==> src/rtl/mdc_transpose.sv <==
// ============================================================================
// Module   : mdc_transpose
// Purpose  : LANES x LANES corner-turn for multi-lane complex streams, with
//            ping-pong banks and a one-cycle pass-through (bypass) mode.
// Option   : define MDC_TRANSPOSE_BITREV_EN for bit-reversed read ordering.
// Revision : 1.0 - initial release
// ============================================================================
`default_nettype none

module mdc_transpose #(
  parameter int LANES = 4,
  parameter int DW    = 64
) (
  input  logic                clk,
  input  logic                rst,
  input  logic                in_valid,
  input  logic                bypass,
  input  logic [LANES*DW-1:0] d,
  output logic                out_valid,
  output logic                out_first,
  output logic                out_last,
  output logic [LANES*DW-1:0] q
);

  localparam int              LW       = (LANES > 1) ? $clog2(LANES) : 1;
  localparam logic [LW-1:0]   CNT_LAST = LW'(LANES - 1);

  typedef enum logic [0:0] {
    ST_IDLE = 1'b0,
    ST_READ = 1'b1
  } state_t;

  function automatic logic [LW-1:0] bitrev(input logic [LW-1:0] x);
    logic [LW-1:0] r;
    for (int k = 0; k < LW; k++) r[k] = x[LW-1-k];
    return r;
  endfunction

  state_t        state, state_nx;
  logic [LW-1:0] wcnt;
  logic [LW-1:0] rcnt, rcnt_nx;
  logic          wbank;
  logic          rbank, rbank_nx;
  logic          mode_byp;

  // [bank][input beat][input lane]
  logic [DW-1:0] mem [2][LANES][LANES];

  logic          byp_eff;
  logic          wr_en;
  logic          blk_done;
  logic [LANES*DW-1:0] rd_word;

  // Mode may only change on a block boundary with nothing left to drain;
  // otherwise the latched mode stays in force.
  assign byp_eff  = (wcnt == '0 && state == ST_IDLE) ? bypass : mode_byp;
  assign wr_en    = in_valid && !byp_eff;
  assign blk_done = wr_en && (wcnt == CNT_LAST);

  always_ff @(posedge clk) begin
    if (rst) begin
      wcnt     <= '0;
      wbank    <= 1'b0;
      mode_byp <= 1'b0;
    end else begin
      mode_byp <= byp_eff;
      if (wr_en) wcnt <= wcnt + LW'(1);
      if (blk_done) wbank <= ~wbank;
    end
  end

  always_ff @(posedge clk) begin
    if (!rst && wr_en) begin
      for (int i = 0; i < LANES; i++) mem[wbank][wcnt][i] <= d[i*DW +: DW];
    end
  end

  always_ff @(posedge clk) begin
    if (rst) begin
      state <= ST_IDLE;
      rcnt  <= '0;
      rbank <= 1'b0;
    end else begin
      state <= state_nx;
      rcnt  <= rcnt_nx;
      rbank <= rbank_nx;
    end
  end

  always_comb begin
    state_nx = state;
    rcnt_nx  = rcnt;
    rbank_nx = rbank;
    case (state)
      ST_IDLE: begin
        if (blk_done) begin
          state_nx = ST_READ;
          rcnt_nx  = '0;
          rbank_nx = wbank;
        end
      end
      ST_READ: begin
        if (rcnt == CNT_LAST) begin
          rcnt_nx = '0;
          if (blk_done) rbank_nx = wbank;
          else          state_nx = ST_IDLE;
        end else begin
          rcnt_nx = rcnt + LW'(1);
        end
      end
      default: begin
        state_nx = ST_IDLE;
        rcnt_nx  = '0;
      end
    endcase
  end

  for (genvar j = 0; j < LANES; j++) begin : g_rd_lane
`ifdef MDC_TRANSPOSE_BITREV_EN
    localparam logic [LW-1:0] ROW = bitrev(LW'(j));
    assign rd_word[j*DW +: DW] = mem[rbank][ROW][bitrev(rcnt)];
`else
    localparam logic [LW-1:0] ROW = LW'(j);
    assign rd_word[j*DW +: DW] = mem[rbank][ROW][rcnt];
`endif
  end

  always_ff @(posedge clk) begin
    if (rst) begin
      q         <= '0;
      out_valid <= 1'b0;
      out_first <= 1'b0;
      out_last  <= 1'b0;
    end else if (byp_eff) begin
      out_valid <= in_valid;
      out_first <= in_valid;
      out_last  <= in_valid;
      if (in_valid) q <= d;
    end else begin
      out_valid <= (state == ST_READ);
      out_first <= (state == ST_READ) && (rcnt == '0);
      out_last  <= (state == ST_READ) && (rcnt == CNT_LAST);
      if (state == ST_READ) q <= rd_word;
    end
  end

endmodule

`default_nettype wire

==> config.mk <==
export PLATFORM = asap7
export DESIGN_NAME = mdc_transpose
export DESIGN_NICKNAME = d
export VERILOG_FILES = /design/src/rtl/mdc_transpose.sv
export SDC_FILE = /design/constraint.sdc
export NUM_CORES = 2
export LEC_CHECK = 0
export BUFFER_PORTS_ARGS = -buffer_cell BUFx2_ASAP7_75t_R
export CORE_MARGIN = 2
export CORE_UTILIZATION = 57
export CORNER = BC
export CTS_BUF_LIST = BUFx4_ASAP7_75t_R
export DETAILED_ROUTE_END_ITERATION = 6
export GPL_TIMING_DRIVEN = 0
export PLACE_DENSITY = 0.86
export SYNTH_ARGS = -nofsm -noshare
export SYNTH_HDL_FRONTEND = slang
export SYNTH_SLANG_ARGS = --single-unit
==> constraint.sdc <==
# times in ps, capacitances in fF
create_clock -name clk -period 220 [get_ports clk]
set_clock_uncertainty 15 [all_clocks]
set_input_delay 22 -clock clk [delete_from_list [all_inputs] [get_ports clk]]
set_output_delay 22 -clock clk [all_outputs]
set_load 0.5 [all_outputs]
After elaboration in Yosys (flattened, before gate mapping) --
Memory sizes are Yosys's and may differ from the RTL's. A register that Yosys moved wholly into a read port is not among the register bits. Index checks and enable logic that the tools add are counted.
Storage, ports and cells: input port bits 260, flip-flop bits (word level) 267, memories kept 1, logic and storage cells 6225, bits in latches 0, output and inout port bits 259, bits in read-only memories 0, memory bits (writable) 2048
Cells by class: bitwise gates (word level) 3076, reductions and logical operators 13, add/subtract/negate cells 2, equal/unequal tests 5, shift operators 0, multiply operators 0, mux-type cells 3115, divide/modulo/power cells 0, magnitude comparators 3
Memory list:
- mem | words 2, width 1024, rd ports 1, clocked after Yosys merged registers in 1, wr ports 1, RTL line 47 | logic [DW-1:0] mem [2][LANES][LANES];
Operators with widths (count):
- 2-to-1 mux 1024 bit | 4
- 2-to-1 mux 1 bit | 3083
- OR 1 bit | 3072
- demux 256 bit (select 2 bit) | 4
- 2-to-1 mux 256 bit | 4
- 2-to-1 mux 64 bit | 9
- binary-select mux 64 bit (select 2 bit) | 4
- 2-to-1 mux 192 bit | 1
- 2-to-1 mux 128 bit | 1
- logical AND 1 bit | 7
- >= comparator 3 bit, second input constant | 2
- inverter 2 -> 3 bit | 2
- adder 2 x 1 -> 2 bit, second input constant | 2
- == test 2 bit, second input constant | 2
- zero test 2 bit | 2
- 2-to-1 mux 2 bit | 2
- inequality test 2 bit, second input constant | 2
- one-hot mux 1 bit (2 select lines) | 2
- one-hot mux 2 bit (2 select lines) | 1
- < comparator 3 x 1 -> 1 bit, second input constant | 1
- zero test 1 bit | 2
- inequality test 2 x 1 -> 1 bit, second input constant | 1
- inverter 1 bit | 2
- AND reduction 2 bit | 1
- nonzero test 2 bit | 1

Depth between registers and ports, before layout --
depth in word-level cells 11, gate-level depth with buffers 9, depth with buffers taken out 5

Worst setup path before layout --
Ideal clock, no wire load.
path kind register to register, from register wcnt[1], to memory mem[1][285] (netlist name), path buffers 4, data required time 189.9 ps, stages on the path, launching flop included 10, setup slack -25.0 ps, setup time 15.1 ps, arrival 214.9 ps, period minus slack after synthesis 245.0 ps, cells stage by stage DFFHQNx1 > BUFx4f > AOI21x1 > OR4x1 > OR4x1 > BUFx3 > BUFx4f > BUFx4f > NAND2x1 > OA21x2
On the way: cells in the longest elaborated chain, start to end 11, elaborated cells between the ends (all ways) 26, those cells by class order compare: 2; mux: 14; bitwise: 4; reduce/logical: 6
RTL lines:
- start: declaration | RTL line 40 | logic [LW-1:0] wcnt;
- start signal: assignment | RTL line 67 | if (wr_en) wcnt <= wcnt + LW'(1);
- zero test 2 bit | RTL line 56 | assign byp_eff = (wcnt == '0 && state == ST_IDLE) ? bypass : mode_byp;
- logical AND 1 bit | RTL line 56
- 2-to-1 mux 1 bit | RTL line 56
- zero test 1 bit | RTL line 57 | assign wr_en = in_valid && !byp_eff;
- logical AND 1 bit | RTL line 57
- logical AND 1 bit | RTL line 73 | if (!rst && wr_en) begin
- 2-to-1 mux 1 bit | RTL line 73
- 2-to-1 mux 1024 bit (not written as such) | RTL line 74 | for (int i = 0; i < LANES; i++) mem[wbank][wcnt][i] <= d[i*DW +: DW];
- 2-to-1 mux 1 bit (no source line) or OR 1 bit (tied branches) (3 in a row)
- end: declaration | RTL line 47
Several ways; a longest one is shown, not always the timed one.

Worst setup path in the final report --
from register wcnt[1], to memory mem[0][428] (netlist name)
On the way: cells in the longest elaborated chain, start to end 11, elaborated cells between the ends (all ways) 26, those cells by class order compare: 2; mux: 14; bitwise: 4; reduce/logical: 6
RTL lines:
- parallel branches: the longest is 11 deep, another holds >= comparator 3 bit
Several ways; the timed one is not identified.

==> reports/metrics.cfg <==
[critical_path]
r2r_start=wcnt[1]
worst_path_max_delay_cell=DFFHQNx1
cp_slowest_stage_delay_ps=46
arrival_ps=395
cp_max_fo=7
worstPathRequired_ps=319
cp_top_family=buffers and inverters
r2r_end=mem[0][428]
cp-end-kind=flop
regToRegSetupSlack_ps=-75
start_kind=flop
cp_num_buf_inv=7
cp-startpoint=wcnt[1]
path_class=reg2reg
path_common_cell=BUFx12f
worstRegToRegCells=12
worstPathCellList=BUFx3, AND4x1, AOI21x1, AND5x1, BUFx6f, BUFx6f, BUFx12f, BUFx12f, BUFx12f, BUFx12f, NOR2x1, AO21x1
cp_num_cells=12
endpoint=mem[0][428]

[timing]
fin_crit_ps=295.3
post-route-period-util_pct=134.2
timing.setup.tns_ps=-109875
hold_viol=0
tightest_slew_ps=119.3
drv_slew=0
max_freq_mhz=3387
worst_slack_ps=-75.27
rsz0062_at_grt=yes
slew_headroom_pct=62.72
setup_viol=2566

[routing]
routed_wirelength_um=57160
drt_iter0_drc=2903
ant_nets=0
via_count=130600
drc=0
viasPerCell=8.515
avgRoutedWirePerCell_um=3.726
firstDrtPassIters=6

[worst_hold_path]
worstHoldPathType=in2reg

[layout]
final_cells=15340
syn2layout_area_growth_pct=25.14
antenna_cells=0
drive_gt1_share_pct=43.91
nNetsFinal=14780

[floorplanning]
row_count=189
die_x_um=55.32
io_pins=519
dieArea_um2=3060
start_util_pct=57.41
die_h_um=55.32
coreArea_um2=2615

[clock_tree]
cts.sinks=2316
clk_pin_slew_ps=14
cts_tree=done
cts_buffer_depth=4
clock_latency_ps=126
cts_max_level=5
numCtsBuffers=394
cts_root_buf=BUFx4

[grt]
grt_pass1_wl_um=75680
grt_max_degree=17
gr-usage-all-layers_pct=20.68
grt_pass1_vias=115100
grt_overflow=0

[placed_design]
place_worst_setup_slack_ps=-106.9
place_inst=12090
hpwl_um=37410
io_buffer_count=262
finalWeightedCongestion=0.6736

[pwr]
netSwitchingFraction_pct=27.57
internal_power_mw=35.40
vdd_ir_drop_max_v=0.009066
cellPowerDensity_nw_per_um2=26020
comb_power_share_pct=28.4
seq_power_share_pct=46.5
power_frac_clock_pct=25.2
p_sw_mw=13.47
leakage_nw=1294

[run_status]
violations=negative setup slack
status=finished with violations

[logic_synthesis]
synth.distinct_cells=27
yosys_warnings=1
synth.ff_latch_count=2316
synth_top_area_share_pct=44.99
postSynthCellCount=11260
synth_nets=11520
yosys-top-cells-area=DFFHQNx1 (45%), AO21x1 (15%), NOR2x1 (9.0%)
postSynthAreaPerCell_um2=0.1334
synth_area_um2=1501
yosysTopAreaCell=DFFHQNx1
ys_seq_area_share_pct=44.99

[job]
maxCapViolCount=0

## layout by cell type, fill, tap and decap left out, types with 62 or more instances in the layout
cell	Yosys	layout
DFFHQNx1	2316	2315
AO22x2	0	62
BUFx2	1030	3078
AO22x1	510	448
NOR2x2	0	72
AOI21x1	259	259
AOI221x1	256	256
BUFx4f	20	81
NOR2x1	1543	1471
OA21x2	518	518
BUFx4	0	591
BUFx12f	0	279
BUFx3	114	333
INVx2	1	85
NAND2x2	0	79
AO21x1	2564	2563
NAND2x1	514	435
OR3x1	256	256
AND2x2	1033	980
BUFx6f	34	259
INVx1	266	265
## worst min-delay path: stages
cell and delay (ps):
BUFx2 11, BUFx2 12, BUFx2 13, BUFx2 13, BUFx2 13, BUFx2 13
BUFx2 13, BUFx2 13, BUFx2 21, AO21x1 19
## cell type report
| type | instances | area, µm² |
|---|---|---|
| clock inverter | 88 | 5.249 |
| clock buffer | 563 | 57.46 |
| tap | 569 | 16.59 |
| timing repair buffer | 2875 | 238.7 |
| multi-input combinational | 7475 | 734.8 |
| sequential | 2316 | 675.4 |
| fill | 10810 | 736.5 |
| inverter | 267 | 11.77 |
| buffer | 1186 | 138.7 |
## cell usage after synthesis (all sizes together)
library cell,number
AND5,2
INV,267
BUF,1198
NOR2,1543
NAND2,514
NAND3,2
AOI21,259
DFFHQN,2316
AO221,1
AOI211,1
AND3,5
OA21,518
AO21,2564
AND4,2
OR2,1
AOI22,1
OR4,4
AO22,510
XNOR2,2
AOI221,256
OR3,256
OA211,1
AND2,1033
## kinds of logic after synthesis
kind of cell           share of synthesized area (%)
AO/OA/AOI/OAI                                  28.45
AND/OR/NAND/NOR                                19.61
flip-flops                                     44.99
buffers and inverters                          6.930
XOR/XNOR                                     0.02137
## timing repair
action	in CTS	in global routing
setup endpoints to repair	2564	2566
hold buffers	2273	0
pin swaps	154	36
endpoints found under the hold margin	2316	0
resized for setup	936	497
gates cloned	74	55
setup buffers	101	113
## metal layers
metal	vias to the layer above	routed length, µm	share of wire (%)	GRT usage (%)
M5	251	3896	6.8	8.343
M4	2841	12210	21	12.65
M6	28	308	0.54	0.2629
M3	15110	26090	46	40.83
M2	67890	14530	25	39.68
M1	44490	-	-	-
M7	-	118	0.21	0.1951
## per-stage QoR
| stage | instance area, µm² | util (%) | hold slack [ps] | power, mW |
|---|---|---|---|---|
| after floorplan | 1520 | - | 16.52 | 33.24 |
| after global placement | 1555 | 59.48 | 27.42 | 34.57 |
| after detailed placement | 1555 | 59.48 | 26.82 | 34.79 |
| after global routing | 1879 | 71.84 | 3.232 | 49.53 |
| after CTS | 1839 | 70.32 | 0.03920 | 47.73 |
| final | 1879 | 71.84 | 11.59 | 48.87 |
## worst min-delay path by stage
stage                   from  slack, ps  depth (start not counted)           to
floorplan           in_valid         17                          2      wcnt[0]
global placement      q[119]         27                          1       q[119]
detailed placement    q[105]         27                          1       q[105]
CTS                    d[28]       0.04                         10  mem[0][476]
global route          d[182]          3                         10  mem[1][886]
finish                 d[83]         12                         10  mem[0][915]
## registers in the layout, indices dropped and copies added (netlist names), named ones only
| signal | cells |
|---|---|
| wcnt | 2 |
| state | 1 |
| wbank | 1 |
| out_last | 1 |
| out_valid | 1 |
| out_first | 1 |
| rcnt | 2 |
| q | 256 |
| mode_byp | 1 |
| rbank | 1 |
| mem | 2048 |
## power by group through the flow
stage          Combinational [mW]  Sequential, mW  Clock (mW)
5_1_grt                      14.2            22.8        12.6
6_report                     13.9            22.7        12.3
3_3_place_gp                 11.6            23.0           0
4_1_cts                      13.2            22.5        11.9
2_1_floorplan                10.5            22.8           0
3_5_place_dp                 11.8            23.0           0
Note: power is estimated with default switching activity, not from simulation.
